--- src/rtl/riscv_mmio_uart_tx.sv ---
// Memory-mapped 8N1 UART transmitter with TX FIFO, sitting beside data RAM on
// the core's data bus. Register reads are combinational for single-cycle loads.
module riscv_mmio_uart_tx #(
    parameter logic [31:0] BASE_ADDR  = 32'h1000_0000,
    parameter int unsigned FIFO_DEPTH = 8,
    parameter logic [15:0] DIV_RESET  = 16'd434
) (
    input  logic        clk,
    input  logic        clrn,
    input  logic        ce_i,
    input  logic        we_i,
    input  logic [31:0] addr_i,
    input  logic [31:0] wdata_i,
    output logic        sel_o,
    output logic [31:0] rdata_o,
    output logic        txd_o,
    output logic        irq_o
);

    localparam int unsigned PW = (FIFO_DEPTH > 1) ? $clog2(FIFO_DEPTH) : 1;
    localparam int unsigned CW = $clog2(FIFO_DEPTH + 1);

    typedef enum logic [1:0] {IDLE, START, DATA, STOP} state_t;

    logic [7:0]    fifo_mem [FIFO_DEPTH];
    logic [PW-1:0] wr_ptr, rd_ptr;
    logic [CW-1:0] count;
    logic          full, empty, pop, push_req, push_ok, wr_en;
    logic [1:0]    reg_off;
    logic          ovf;
    logic [15:0]   divisor;

    state_t        state, state_next;
    logic [7:0]    shift_q, shift_d;
    logic [15:0]   period_q, period_d, cyc_q, cyc_d;
    logic [2:0]    bit_q, bit_d;
    logic          bit_end, txd_d;

    logic          unused_bits;
    assign unused_bits = ^{addr_i[1:0], wdata_i[31:16]};

    assign sel_o    = (addr_i[31:4] == BASE_ADDR[31:4]);
    assign wr_en    = ce_i & we_i & sel_o;
    assign reg_off  = addr_i[3:2];
    assign push_req = wr_en & (reg_off == 2'd0);
    assign full     = (count == CW'(FIFO_DEPTH));
    assign empty    = (count == '0);
    assign pop      = (state == IDLE) & ~empty;
    // A full FIFO still accepts a push when the head leaves in the same cycle
    assign push_ok  = push_req & (~full | pop);
    assign bit_end  = (cyc_q == period_q - 16'd1);

    // Combinational register read mux; zero unless this window is accessed
    always_comb begin
        rdata_o = '0;
        if (ce_i && sel_o) begin
            case (reg_off)
                2'd1:    rdata_o = {20'd0, 4'(count), 4'd0, ovf, (state != IDLE), empty, full};
                2'd2:    rdata_o = {16'd0, divisor};
                default: rdata_o = '0;
            endcase
        end
    end

    // FIFO storage (no reset needed, validity tracked by count)
    always_ff @(posedge clk) begin
        if (push_ok) fifo_mem[wr_ptr] <= wdata_i[7:0];
    end

    // FIFO pointers and occupancy
    always_ff @(posedge clk) begin
        if (!clrn) begin
            wr_ptr <= '0;
            rd_ptr <= '0;
            count  <= '0;
        end else begin
            if (push_ok) wr_ptr <= wr_ptr + 1'b1;
            if (pop)     rd_ptr <= rd_ptr + 1'b1;
            if (push_ok && !pop)      count <= count + 1'b1;
            else if (!push_ok && pop) count <= count - 1'b1;
        end
    end

    // Control registers: sticky overflow (set beats clear) and bit divisor
    always_ff @(posedge clk) begin
        if (!clrn) begin
            ovf     <= 1'b0;
            divisor <= DIV_RESET;
        end else begin
            if (push_req && !push_ok)                         ovf <= 1'b1;
            else if (wr_en && reg_off == 2'd1 && wdata_i[3]) ovf <= 1'b0;
            if (wr_en && reg_off == 2'd2) divisor <= wdata_i[15:0];
        end
    end

    // FSM state register
    always_ff @(posedge clk) begin
        if (!clrn) state <= IDLE;
        else       state <= state_next;
    end

    // Next-state and datapath next values; bit period latched at pop
    always_comb begin
        state_next = state;
        shift_d    = shift_q;
        period_d   = period_q;
        cyc_d      = cyc_q;
        bit_d      = bit_q;
        case (state)
            IDLE: begin
                if (!empty) begin
                    state_next = START;
                    shift_d    = fifo_mem[rd_ptr];
                    period_d   = (divisor < 16'd2) ? 16'd1 : divisor;
                    cyc_d      = '0;
                    bit_d      = '0;
                end
            end
            START: begin
                if (bit_end) begin
                    state_next = DATA;
                    cyc_d      = '0;
                end else begin
                    cyc_d = cyc_q + 16'd1;
                end
            end
            DATA: begin
                if (bit_end) begin
                    cyc_d = '0;
                    if (bit_q == 3'd7) begin
                        state_next = STOP;
                    end else begin
                        bit_d   = bit_q + 3'd1;
                        shift_d = {1'b0, shift_q[7:1]};
                    end
                end else begin
                    cyc_d = cyc_q + 16'd1;
                end
            end
            default: begin
                if (bit_end) begin
                    state_next = IDLE;
                    cyc_d      = '0;
                end else begin
                    cyc_d = cyc_q + 16'd1;
                end
            end
        endcase
    end

    // Line level for the state being entered, so txd_o tracks the FSM without lag
    always_comb begin
        case (state_next)
            START:   txd_d = 1'b0;
            DATA:    txd_d = shift_d[0];
            default: txd_d = 1'b1;
        endcase
    end

    // Datapath and registered outputs
    always_ff @(posedge clk) begin
        if (!clrn) begin
            shift_q  <= '0;
            period_q <= 16'd1;
            cyc_q    <= '0;
            bit_q    <= '0;
            txd_o    <= 1'b1;
            irq_o    <= 1'b1;
        end else begin
            shift_q  <= shift_d;
            period_q <= period_d;
            cyc_q    <= cyc_d;
            bit_q    <= bit_d;
            txd_o    <= txd_d;
            irq_o    <= empty & (state == IDLE);
        end
    end

endmodule

--- config.mk ---
export PLATFORM = asap7
export DESIGN_NAME = riscv_mmio_uart_tx
export DESIGN_NICKNAME = d
export VERILOG_FILES = /design/src/rtl/riscv_mmio_uart_tx.sv
export SDC_FILE = /design/constraint.sdc
export NUM_CORES = 1
export LEC_CHECK = 0
export BUFFER_PORTS_ARGS = -buffer_cell BUFx3_ASAP7_75t_R
export CAP_MARGIN = 20
export CORE_MARGIN = 1.2
export CORE_UTILIZATION = 54
export CORNER = BC
export CTS_BUF_LIST = BUFx16f_ASAP7_75t_R
export DETAILED_ROUTE_END_ITERATION = 8
export PLACE_DENSITY = 0.86
export SLEW_MARGIN = 0
export SYNTH_ARGS = -nofsm -noshare
export SYNTH_HDL_FRONTEND = slang
export SYNTH_SLANG_ARGS = --single-unit
--- constraint.sdc ---
# times in ps, capacitances in fF
create_clock -name clk -period 331 [get_ports clk]
set_input_delay 66.2 -clock clk [delete_from_list [all_inputs] [get_ports clk]]
set_output_delay 66.2 -clock clk [all_outputs]
set_load 0.5 [all_outputs]
Word level (Yosys, flattened, before mapping)
Memory sizes are Yosys's and may differ from the RTL's. A register that Yosys moved wholly into a read port is not among the register bits.
Cells that the tools add are included.
- register bits after elaboration: 74
- bits in latches: 0
- bits in writable memories: 64
- output and inout bits: 35
- input bits: 68
- memories kept: 1
- bits in read-only memories: 0
- memories (name ; depth ; width ; read ports ; clocked after memory_dff ; wr ports ; RTL line ; RTL):
    fifo_mem ; 8 ; 8 ; 1 ; 1 ; 1 ; 25 ; logic [7:0] fifo_mem [FIFO_DEPTH];
- divide/modulo/power cells: 0
- bitwise operators: 9
- shift-type cells: 0
- reductions and logical operators: 18
- $mul: 0
- magnitude comparators: 1
- add/sub/neg operators: 7
- mux-type cells: 29
- equality and inequality tests: 13
- operators with widths (kind ; number):
    $mux 16 ; 5
    $pmux 16 s2 ; 1
    $eq 28x25->1 const B ; 1
    $mux 8 ; 3
    $add 16x1->16 const B ; 1
    $eq 16x16->1 ; 1
    $lt 16x2->1 const B ; 1
    $pmux 8 s2 ; 1
    $sub 16x1->16 const B ; 1
    $mux 3 ; 5
    $mux 2 ; 5
    $add 3x1->3 const B ; 3
    $mux 4 ; 2
    $reduce_bool 2->1 ; 4
    $logic_and 1x1->1 ; 7
    $and 1x1->1 ; 6
    $eq 2x1->1 const B ; 3
    $eq 2x2->1 const B ; 3
    $ne 2x2->1 const B ; 3
    $pmux 2 s3 ; 1
    $pmux 3 s2 ; 1
    $add 4x1->4 const B ; 1
    $eq 4x4->1 const B ; 1
    $logic_not 2->1 ; 2
    10 further kinds ; 15

Depth between registers and ports, before layout
Gate-level depths: netlist of the first run.
- depth after elaboration: 9
- gate-level depth with buffers: 11
- depth with buffers taken out: 10

Worst setup path after synthesis of the first run
Ideal clock, no wire load.
- kind: input to register
- start: input addr_i[9]
- end: register count[3]
- stages on the path: 11
- arrival time: 319.9 ps
- slack: -3.9 ps
- path through: OR4x1 -> OR5x1 -> OR5x1 -> BUFx2 -> NOR3x1 -> FAx1 -> INVx1 -> OA211x2 -> AO22x1 -> XNOR2x2 -> AND2x2
- longest elaborated chain between the ends: 7
- elaborated cells between the ends (all ways): 9
- classes of those cells: eq/ne: 1; mux: 1; bitwise: 3; reduce/logical: 4
- RTL lines (what ; RTL line ; RTL):
    start, declared ; 12 ; input logic [31:0] addr_i,
    $eq 28x25->1 (*) ; 42 ; assign sel_o = (addr_i[31:4] == BASE_ADDR[31:4]);
    $and 1x1->1 (*) ; 43 ; assign wr_en = ce_i & we_i & sel_o;
    $and 1x1->1 (*) ; 45 ; assign push_req = wr_en & (reg_off == 2'd0);
    $and 1x1->1 (*) ; 50 ; assign push_ok = push_req & (~full | pop);
    $logic_not 1->1 ; 80 ; else if (!push_ok && pop) count <= count - 1'b1;
    $logic_and 1x1->1 ; 80 ;
    $reduce_bool 2->1 (no line) ; n/a ;
    end signal, assigned ; 79 ; if (push_ok && !pop) count <= count + 1'b1;
    end signal, assigned ; 80 ;
    end, declared ; 27 ; logic [CW-1:0] count;
Mark *: on every way between the ends. The rest lies on a longest branch, timed or not.
A chain may end at the register's enable or synchronous reset.

Worst setup path in the final report of the first run
- start: input addr_i[9]
- end: output rdata_o[7]
- longest elaborated chain between the ends: 3
- RTL lines (what ; RTL line ; RTL):
    $eq 28x25->1 ; 42 ;
    $logic_and 1x1->1 ; 56 ; if (ce_i && sel_o) begin
    $mux 16 ; 56 ;
    end, declared ; 15 ; output logic [31:0] rdata_o,
No other way between the ends.

==> results of run 1 <==
flip-flops by register name (all words and copies together) (netlist names), named ones only:
register  cells
wr_ptr        3
rd_ptr        3
period_q     16
cyc_q        16
divisor      16
bit_q         3
fifo_mem     64
txd_o         1
shift_q       8
ovf           1
irq_o         1
count         4
state         2
layout make-up:
type / count / area [sq um]
well taps: 106 / 3.09
fillers: 952 / 78.5
clock inverters: 13 / 3.09
clock buffers: 19 / 6.09
tie cells: 16 / 0.700
inverters: 90 / 3.94
repair buffers: 92 / 8.57
multi-input cells: 603 / 62.0
flip-flops and latches: 141 / 41.1
synth_stat cells (15+ instances only):
cell,number
OA21x2,93
OA211x2,74
INVx1,90
AO21x1,22
AND3x1,39
DFFHQNx1,141
NOR2x1,41
NAND2x1,140
OR3x1,51
AND2x2,20
BUFx2,70
XNOR2x2,15
worst max path at each step:
stage	from	to	slack (ps)	cells past startpoint
6_report	addr_i[9]	rdata_o[7]	23	7
5_1_grt	addr_i[9]	rdata_o[15]	18	7
4_1_cts	addr_i[9]	rdata_o[13]	24	7
3_5_place_dp	addr_i[9]	count[3]$_SDFFE_PN0P_	3	12
3_3_place_gp	addr_i[9]	count[3]$_SDFFE_PN0P_	8	11
2_1_floorplan	addr_i[9]	count[3]$_SDFFE_PN0P_	0.5	11
power groups by stage:
stage          combinational, mW  sequential, mW  clock (mW)
6_report                    1.12           0.887       0.944
5_1_grt                     1.16           0.893       0.968
4_1_cts                     1.11           0.887       0.945
3_5_place_dp                1.10           0.906           0
3_3_place_gp                1.10           0.905           0
2_1_floorplan               1.01           0.890           0
cells in the final DEF (no fill, tap or decap), types with 19 or more instances in the layout:
master and instances:
AND2x2 20, AND3x1 39, AO21x1 22, BUFx16f 19, BUFx3 83, DFFHQNx1 141, INVx1 90, NAND2x1 140
NOR2x1 41, OA211x2 74, OA21x2 93, OR3x1 51
per-stage QoR:
step / std cells / hold slack, ps / util / area (sq um) / setup slack (ps)
floorplan: 936 / 38.4 / - / 115 / 0.502
global placement: 1048 / 39.8 / 0.577 / 119 / 7.63
detailed placement: 1048 / 40.0 / 0.577 / 119 / 3.41
CTS: 1080 / 36.0 / 0.621 / 129 / 23.9
global route: 1080 / 34.8 / 0.621 / 129 / 17.8
finish: 1080 / 36.1 / 0.621 / 129 / 23.5
per-layer routing:
| layer | vias to the layer above | global-route usage | wire [um] |
|---|---|---|---|
| M6 | 0 | 0 | 0 |
| M3 | 499 | 0.188 | 1090 |
| M7 | - | 0 | 0 |
| M1 | 3187 | - | - |
| M2 | 4360 | 0.215 | 813 |
| M4 | 73 | 0.0316 | 239 |
| M5 | 0 | 0.0208 | 54 |
logic make-up (layout without fill, tap and decap cells):
family | Yosys count | after routing | share of synthesized area
XOR/XNOR | 27 | 27 | 0.0379
flip-flops | 141 | 141 | 0.360
AO/OA/AOI/OAI | 226 | 226 | 0.224
buffers and inverters | 176 | 214 | 0.0963
AND/OR/NAND/NOR | 349 | 349 | 0.280
adder cells (fa/ha/maj) | 1 | 1 | 0.00179
other | 1 | 16 | 0.000383
==> results.md, run 1 <==
* Outcome: finished clean
* Die area at 287 sq um
* Syn Inst Count at slightly above 900
* R2R cell count at 8
* Largest net degree at the start of global routing at 62
* CTS Buf Count at 17
* Async SR Flop Fraction at 0
* Synth top area share at 0.360
* Nets@finish at 1,030
* Port buffer count at 68
* Hold Crit Start: wdata_i[7]
* Worst-Skew Late Latency at a little over 50 ps
* DRT Pass-1 Iters at 4
* Hold endpoint: fifo_mem[5][7]$_DFFE_PP_
* Routed via count at 8,119
* Initial DRC Count at roughly 270
* Clock network power share at 0.320
* HP Class: input pin to flop
* Vias in the first global route at slightly above 7,000
* Max_slew headroom at 0.610
* Post-CTS Setup Repair Bufs at 0
* Setup Skew at 8.68 ps
* CP top delay family: simple AND/OR/NAND/NOR gates
* First-pass GRT wire length at about 3500 um
* Initial Utilization at 0.551
* Root Buffer: BUFx16f
* Slew Limit Fails at 0
* Worst-path clk slew at 15 ps
* Avg WL per Cell at between 2 and 2.5 um
* H-tree depth at 4
* Share of cells above drive strength 1 at 0.368
* Final Wtd Congestion at approximately 0.58
* Detailed placement HPWL at 1510 um
* Worst setup EP type: output port
* Final min period at 308 ps
* VDD IR max at ~9600 uV
* DRT antenna net count at 0
* Synth Flop Type: DFFHQNx1
* Endpoints failing setup at 0
* Bufs and invs on worst path at 2
* RR Endpoint: cyc_q[10]$_SDFFE_PN0P_
* Flop2flop setup slack at 26 ps
* Hold Path Stages at 2
* Drt total wl at roughly 2200 um
* Critical path, cell by cell: BUFx3 -> OR4x1 -> OR5x1 -> OR3x1 -> OR3x1 -> NOR2x1 -> BUFx3
* Boundary pin count at just over 100
* CP Data Required Time at roughly 260 ps
* Data arrival, critical path at 241 ps
* Combinational share of power at 0.379
* Die Height at about 17 um
* Sequential Power Share at 0.301
* YS warnings at 1
* RSZ-0062 raised after global routing: no
* Worst-Margin Slew at approximately 120 ps
* ANT cells at 0
* Top achievable clock speed at around 3.3 GHz
* CTS Hold Buffers Added at 0
* Rows at between 50 and 60
* Worst reg2reg startpoint: period_q[2]$_SDFFE_PN0P_
* Post-synth cell types at 37
* Pleak at just under 90 nW
* Hold violation count in the final report at 0
* Overflow after GRT at 0
* Top cell type by total area after synthesis: DFFHQNx1
* Total GRT Usage at 0.0935
* Avg Inst Size Synth at between 0.1 and 0.15 sq um
* Post_cts resized at 0
* CTS tree: done
* Pint at about 1.9 mW
* MaxCap Viol Count at 0
* Worst setup SP type: input pin
* Area Overhead vs Synth at 12.7%
* Post-route setup TNS at 0 ps
* Pwr per Cell Area at roughly 23,000 nW/um^2
* CP max-delay cell: OR3x1
* Switching portion of total power at 0.349
* Worst setup path category: input pin to output port
* Largest cells by area after synthesis: DFFHQNx1, NAND2x1, OA21x2
* Post-route DRC at 0
* CORE AREA at slightly above 200 sq um
* Final worst-path cycle share at 0.929
* Crit Path Max Fanout at 8
* Vias/cell at around 7.5
* Syn Std Cell Area at ~110 sq um
* CTS Buffer Depth at 2
* Clock sinks at approximately 140
* Part of the Yosys area used for sequential elements at 0.360
* Slowest stage delay, CP at around 45 ps
* Yosys reg bits at approximately 140
* Die W at between 15 and 20 um
* Switch Pwr at between 1 and 1.5 mW
* Power Total at around 2.9 mW
(Power assumes the default switching activity.)
==> run 2: changes to the inputs <==
--- a/config.mk
+++ b/config.mk
@@ -8,11 +8,11 @@
 export BUFFER_PORTS_ARGS = -buffer_cell BUFx3_ASAP7_75t_R
 export CAP_MARGIN = 20
 export CORE_MARGIN = 1.2
-export CORE_UTILIZATION = 54
+export CORE_UTILIZATION = 50
 export CORNER = BC
 export CTS_BUF_LIST = BUFx16f_ASAP7_75t_R
 export DETAILED_ROUTE_END_ITERATION = 8
-export PLACE_DENSITY = 0.86
+export PLACE_DENSITY_LB_ADDON = 0.15
 export SLEW_MARGIN = 0
 export SYNTH_ARGS = -nofsm -noshare
 export SYNTH_HDL_FRONTEND = slang
==> results.md, run 2 (synthesized netlist as in run 1, its figures left out) <==
* Setup Skew at about 7.3 ps
* Worst setup path category: input pin to output port
* Crit Path Max Fanout at 8
* Pleak at ~89 nW
* CTS Hold Buffers Added at 0
* Endpoints failing setup at 0
* Post-Route Utilization at 0.579
* CP Data Required Time at ~260 ps
* Drt total wl at 2270 um
* Most frequent cells in the layout: DFFHQNx1, NAND2x1, OA21x2
* Final Wtd Congestion at 0.547
* Outcome: finished clean
* Most common cell after layout, fill and taps aside: DFFHQNx1
* Post-CTS Setup Repair Bufs at 0
* Max reg flops at 64
* Die area at between 300 and 400 sq um
* Post-route DRC at 0
* RSZ-0062 raised after global routing: no
* Post_cts resized at 0
* Detailed placement HPWL at ~1600 um
* DRT antenna net count at 0
* Total GRT Usage at 0.0919
* First-pass GRT wire length at between 3000 and 4000 um
* CTS Buffer Depth at 2
* Initial Utilization at 0.510
* Post-route cell area at around 130 sq um
* Hold violation count in the final report at 0
* Slew Limit Fails at 0
* H-tree depth at 4
* Worst-Margin Slew at ~110 ps
* CORE AREA at 224 sq um
* Worst-path clk slew at 15 ps
* Root Buffer: BUFx16f
* Vias/cell at between 7 and 8
* Largest net degree at the start of global routing at 40
* Avg WL per Cell at roughly 2.1 um
* HP Class: input pin to flop
* Worst setup EP type: output port
* Final worst-path cycle share at 0.917
* DRT Pass-1 Iters at 4
* Vias in the first global route at between 7,000 and 8,000
* Area Overhead vs Synth at 13.5%
* Rows at 55
* Max_slew headroom at 0.642
* Post-route setup TNS at 0 ps
* Routed via count at 7,871
* Port buffer count at 68
* Boundary pin count at around 100
* VDD IR max at approximately 11,000 uV
* ANT cells at 0
* Reg with most FFs: fifo_mem
* Overflow after GRT at 0
* Worst-Skew Late Latency at a little over 50 ps
* Die W at around 18 um
* Pwr per Cell Area at 22,600 nW/um^2
* Top achievable clock speed at between 3 and 4 GHz
* MaxCap Viol Count at 0
* Nets@finish at about 1,000
* Die Height at between 15 and 20 um
* Clock sinks at about 140
* Share of cells above drive strength 1 at 0.371
* Placed instance area at about 120 sq um
* Data arrival, critical path at ~240 ps
* Worst setup SP type: input pin
* Final min period at between 300 and 400 ps
* Initial DRC Count at 190
* CTS Buf Count at 17
* Fill cells at 1,231
* Register Area at between 40 and 50 sq um
* CTS tree: done
* Area of the multi-input gates at between 60 and 70 sq um
## run 2: cell type report
| cell class | instances | area share |
|---|---|---|
| clock inverter | 14 | 0.0293 |
| multi-input combinational | 603 | 0.478 |
| inverter | 90 | 0.0304 |
| tie | 16 | 0.00540 |
| clock buffer | 18 | 0.0446 |
| tap | 110 | 0.0248 |
| sequential | 141 | 0.317 |
| timing repair buffer | 98 | 0.0698 |
## run 2: worst max-delay path: stages
cell	delay, ps
BUFx3	10
OR4x1	26
OR5x1	35
OR3x1	25
OR3x1	44
NOR2x1	14
BUFx3	15
## run 2: final timing paths
path	startpoint	endpoint	slack, ps	cells after the start
max	addr_i[18]	rdata_o[7]	27	7
min reg2reg	bit_q[2]$_SDFFE_PN0P_	bit_q[2]$_SDFFE_PN0P_	40	1
min	wdata_i[7]	fifo_mem[0][7]$_DFFE_PP_	38	2
max reg2reg	period_q[2]$_SDFFE_PN0P_	cyc_q[14]$_SDFFE_PN0P_	36	7
## run 2: metrics by stage
step / power (mW) / instances / hold slack, ps / worst slack (ps)
after global routing: 3.01 / 1090 / 35.9 / 22.1
after detailed placement: 2.02 / 1058 / 39.8 / 4.59
after CTS: 2.93 / 1090 / 34.4 / 25.2
final: 2.93 / 1090 / 37.9 / 27.4
after global placement: 2.02 / 1058 / 39.9 / 6.38
after floorplan: 1.90 / 936 / 38.4 / 0.502
## run 2: power by group
part | leakage [nW] | switching [mW] | internal, mW
Combinational | 61.3 | 0.558 | 0.558
Sequential | 20.2 | 0.0903 | 0.795
Clock | 7.47 | 0.383 | 0.541
Total | 89.0 | 1.03 | 1.89
## run 2: routing by layer
| metal | GRT usage | vias to the layer above | wire [um] |
|---|---|---|---|
| M7 | 0 | - | 0 |
| M6 | 0 | 0 | 0 |
| M3 | 0.171 | 377 | 1020 |
| M5 | 0.0172 | 0 | 42 |
| M1 | - | 3199 | - |
| M4 | 0.0359 | 50 | 221 |
| M2 | 0.227 | 4245 | 986 |
==> run 3: changes to the inputs <==
--- a/config.mk
+++ b/config.mk
@@ -13,6 +13,7 @@
 export CTS_BUF_LIST = BUFx16f_ASAP7_75t_R
 export DETAILED_ROUTE_END_ITERATION = 8
 export PLACE_DENSITY_LB_ADDON = 0.15
+export RECOVER_POWER = 25
 export SLEW_MARGIN = 0
 export SYNTH_ARGS = -nofsm -noshare
 export SYNTH_HDL_FRONTEND = slang
==> constraint.sdc (replaced) <==
# times in ps, capacitances in fF
create_clock -name clk -period 330 [get_ports clk]
set_input_delay 66 -clock clk [delete_from_list [all_inputs] [get_ports clk]]
set_output_delay 66 -clock clk [all_outputs]
set_load 0.5 [all_outputs]
==> results.md, run 3 (synthesized netlist as in run 1, its figures left out) <==
* Outcome: finished clean
* Avg WL per Cell at approximately 2.0 um
* MaxCap Viol Count at 0
* Setup Skew at approximately 6.4 ps
* CP Data Required Time at roughly 260 ps
* Share of cells above drive strength 1 at 0.370
* CTS tree: done
* WL M2 at approximately 980 um
* Slowest stage delay, CP at between 40 and 50 ps
* Final Wtd Congestion at 0.550
* DRT Pass-1 Iters at 4
* Port buffer count at 68
* Initial Utilization at 0.510
* DRT antenna net count at 0
* Post-route setup TNS at 0 ps
* ANT cells at 0
* Endpoints failing setup at 0
* Reg with most FFs: fifo_mem
* Nets@finish at 1,034
* Vias/cell at ~7.2
* Area Overhead vs Synth at 12.3%
* Final worst-path cycle share at 0.924
* Rows at between 50 and 60
* Boundary pin count at between 100 and 150
* Top achievable clock speed at roughly 3.3 GHz
* H-tree depth at 4
* Max_slew headroom at 0.485
* Die Height at 17.5 um
* Die W at around 18 um
* CTS Buf Count at 17
* Wire length on M4 at approximately 210 um
* Bufs and invs on worst path at 2
* Routed via count at roughly 7,800
* Crit Path Max Fanout at 8
* Die area at approximately 310 sq um
* Max reg flops at 64
* RSZ-0062 raised after global routing: no
* Slew Limit Fails at 0
* Clock sinks at between 100 and 150
* Vias in the first global route at 7,141
* Critical path, cell by cell: BUFx3 -> OR4x1 -> OR5x1 -> OR3x1 -> OR3x1 -> NOR2x1 -> BUFx3
* Drt total wl at approximately 2200 um
* Total GRT Usage at 0.0906
* Worst setup EP type: output port
* Worst-path clk slew at 11 ps
* Overflow after GRT at 0
* Pwr per Cell Area at 22,700 nW/um^2
* Fill cells at between 1,000 and 1,500
* Largest net degree at the start of global routing at about 60
* First-pass GRT wire length at between 3000 and 4000 um
* Post-route DRC at 0
* Worst setup SP type: input pin
* Data arrival, critical path at 239 ps
* M3 wire len at between 900 and 1000 um
* Power Total at about 2.9 mW
* Root Buffer: BUFx16f
* CP max-delay cell: OR3x1
* Detailed placement HPWL at approximately 1600 um
* Final min period at slightly above 300 ps
* Most frequent cells in the layout: DFFHQNx1, NAND2x1, OA21x2
* CTS Buffer Depth at 2
* CORE AREA at around 220 sq um
* Initial DRC Count at about 220
* Pleak at slightly below 90 nW
* Worst-Skew Late Latency at roughly 50 ps
* Post_cts resized at 0
* Most common cell after layout, fill and taps aside: DFFHQNx1
* VDD IR max at ~10,000 uV
* CTS Hold Buffers Added at 0
* Worst-Margin Slew at approximately 160 ps
* Worst setup path category: input pin to output port
* Hold violation count in the final report at 0
* CP top delay family: simple AND/OR/NAND/NOR gates
* HP Class: input pin to flop
* Post-CTS Setup Repair Bufs at 0
-- run 3: cell count changes in the layout (fill, tap and decap cells not counted) --
cell	previous run	this run
CKINVDCx10	1	0
BUFx3	90	79
CKINVDCx8	3	1
BUFx6f	8	3
INVx6	1	2
BUFx2	0	14
INVx3	0	2
INVx5	0	1
INVx2	1	0
-- run 3: path summary, 6_finish.rpt --
check,slack (ps),cells after the start,startpoint,end
worst min-delay path,36,2,wdata_i[9],divisor[9]$_SDFFE_PN0P_
worst max-delay path,25,7,addr_i[9],rdata_o[6]
worst max register to register,30,7,period_q[2]$_SDFFE_PN0P_,cyc_q[6]$_SDFFE_PN0P_
worst min register to register,41,1,bit_q[2]$_SDFFE_PN0P_,bit_q[2]$_SDFFE_PN0P_
-- run 3: final cells by class --
type / count / area (sq um) / area share
tie cells: 16 / 0.700 / 0.00546
multi-input cells: 603 / 62.0 / 0.484
well taps: 110 / 3.21 / 0.0250
flip-flops and latches: 141 / 41.1 / 0.321
repair buffers: 96 / 8.37 / 0.0653
clock inverters: 14 / 3.11 / 0.0242
inverters: 90 / 3.94 / 0.0307
clock buffers: 18 / 5.77 / 0.0450
-- run 3: stage by stage --
stage          hold slack, ps  instances   util  cell area [sq um]  setup slack, ps
2_1_floorplan            38.4        936      -                115            0.704
3_3_place_gp             40.0       1056  0.535                120             8.41
3_5_place_dp             39.8       1056  0.535                120             7.21
4_1_cts                  34.6       1088  0.574                129             24.1
5_1_grt                  34.8       1088  0.573                128             19.3
6_report                 36.3       1088  0.573                128             25.0
-- run 3: routing by layer --
| layer | up-vias | GRT usage | part of all wire |
|---|---|---|---|
| M3 | 348 | 0.164 | 0.45 |
| M7 | - | 0 | 0 |
| M4 | 44 | 0.0382 | 0.096 |
| M1 | 3195 | - | - |
| M5 | 0 | 0.0168 | 0.017 |
| M6 | 0 | 0 | 0 |
| M2 | 4236 | 0.227 | 0.44 |
-- run 3: power breakdown --
part	leakage, nW	internal, mW	switching (mW)
clock	7.27	0.538	0.369
combinational	59.7	0.561	0.565
sequential	20.2	0.798	0.0815
total	87.2	1.90	1.02
-- run 3: worst reg2reg max path: stages (launching register included) --
cell and delay (ps):
DFFHQNx1 48, AND4x1 50, AND5x1 37, XNOR2x2 31, AO21x1 18, OR4x1 49, OA211x2 45, OA21x2 17
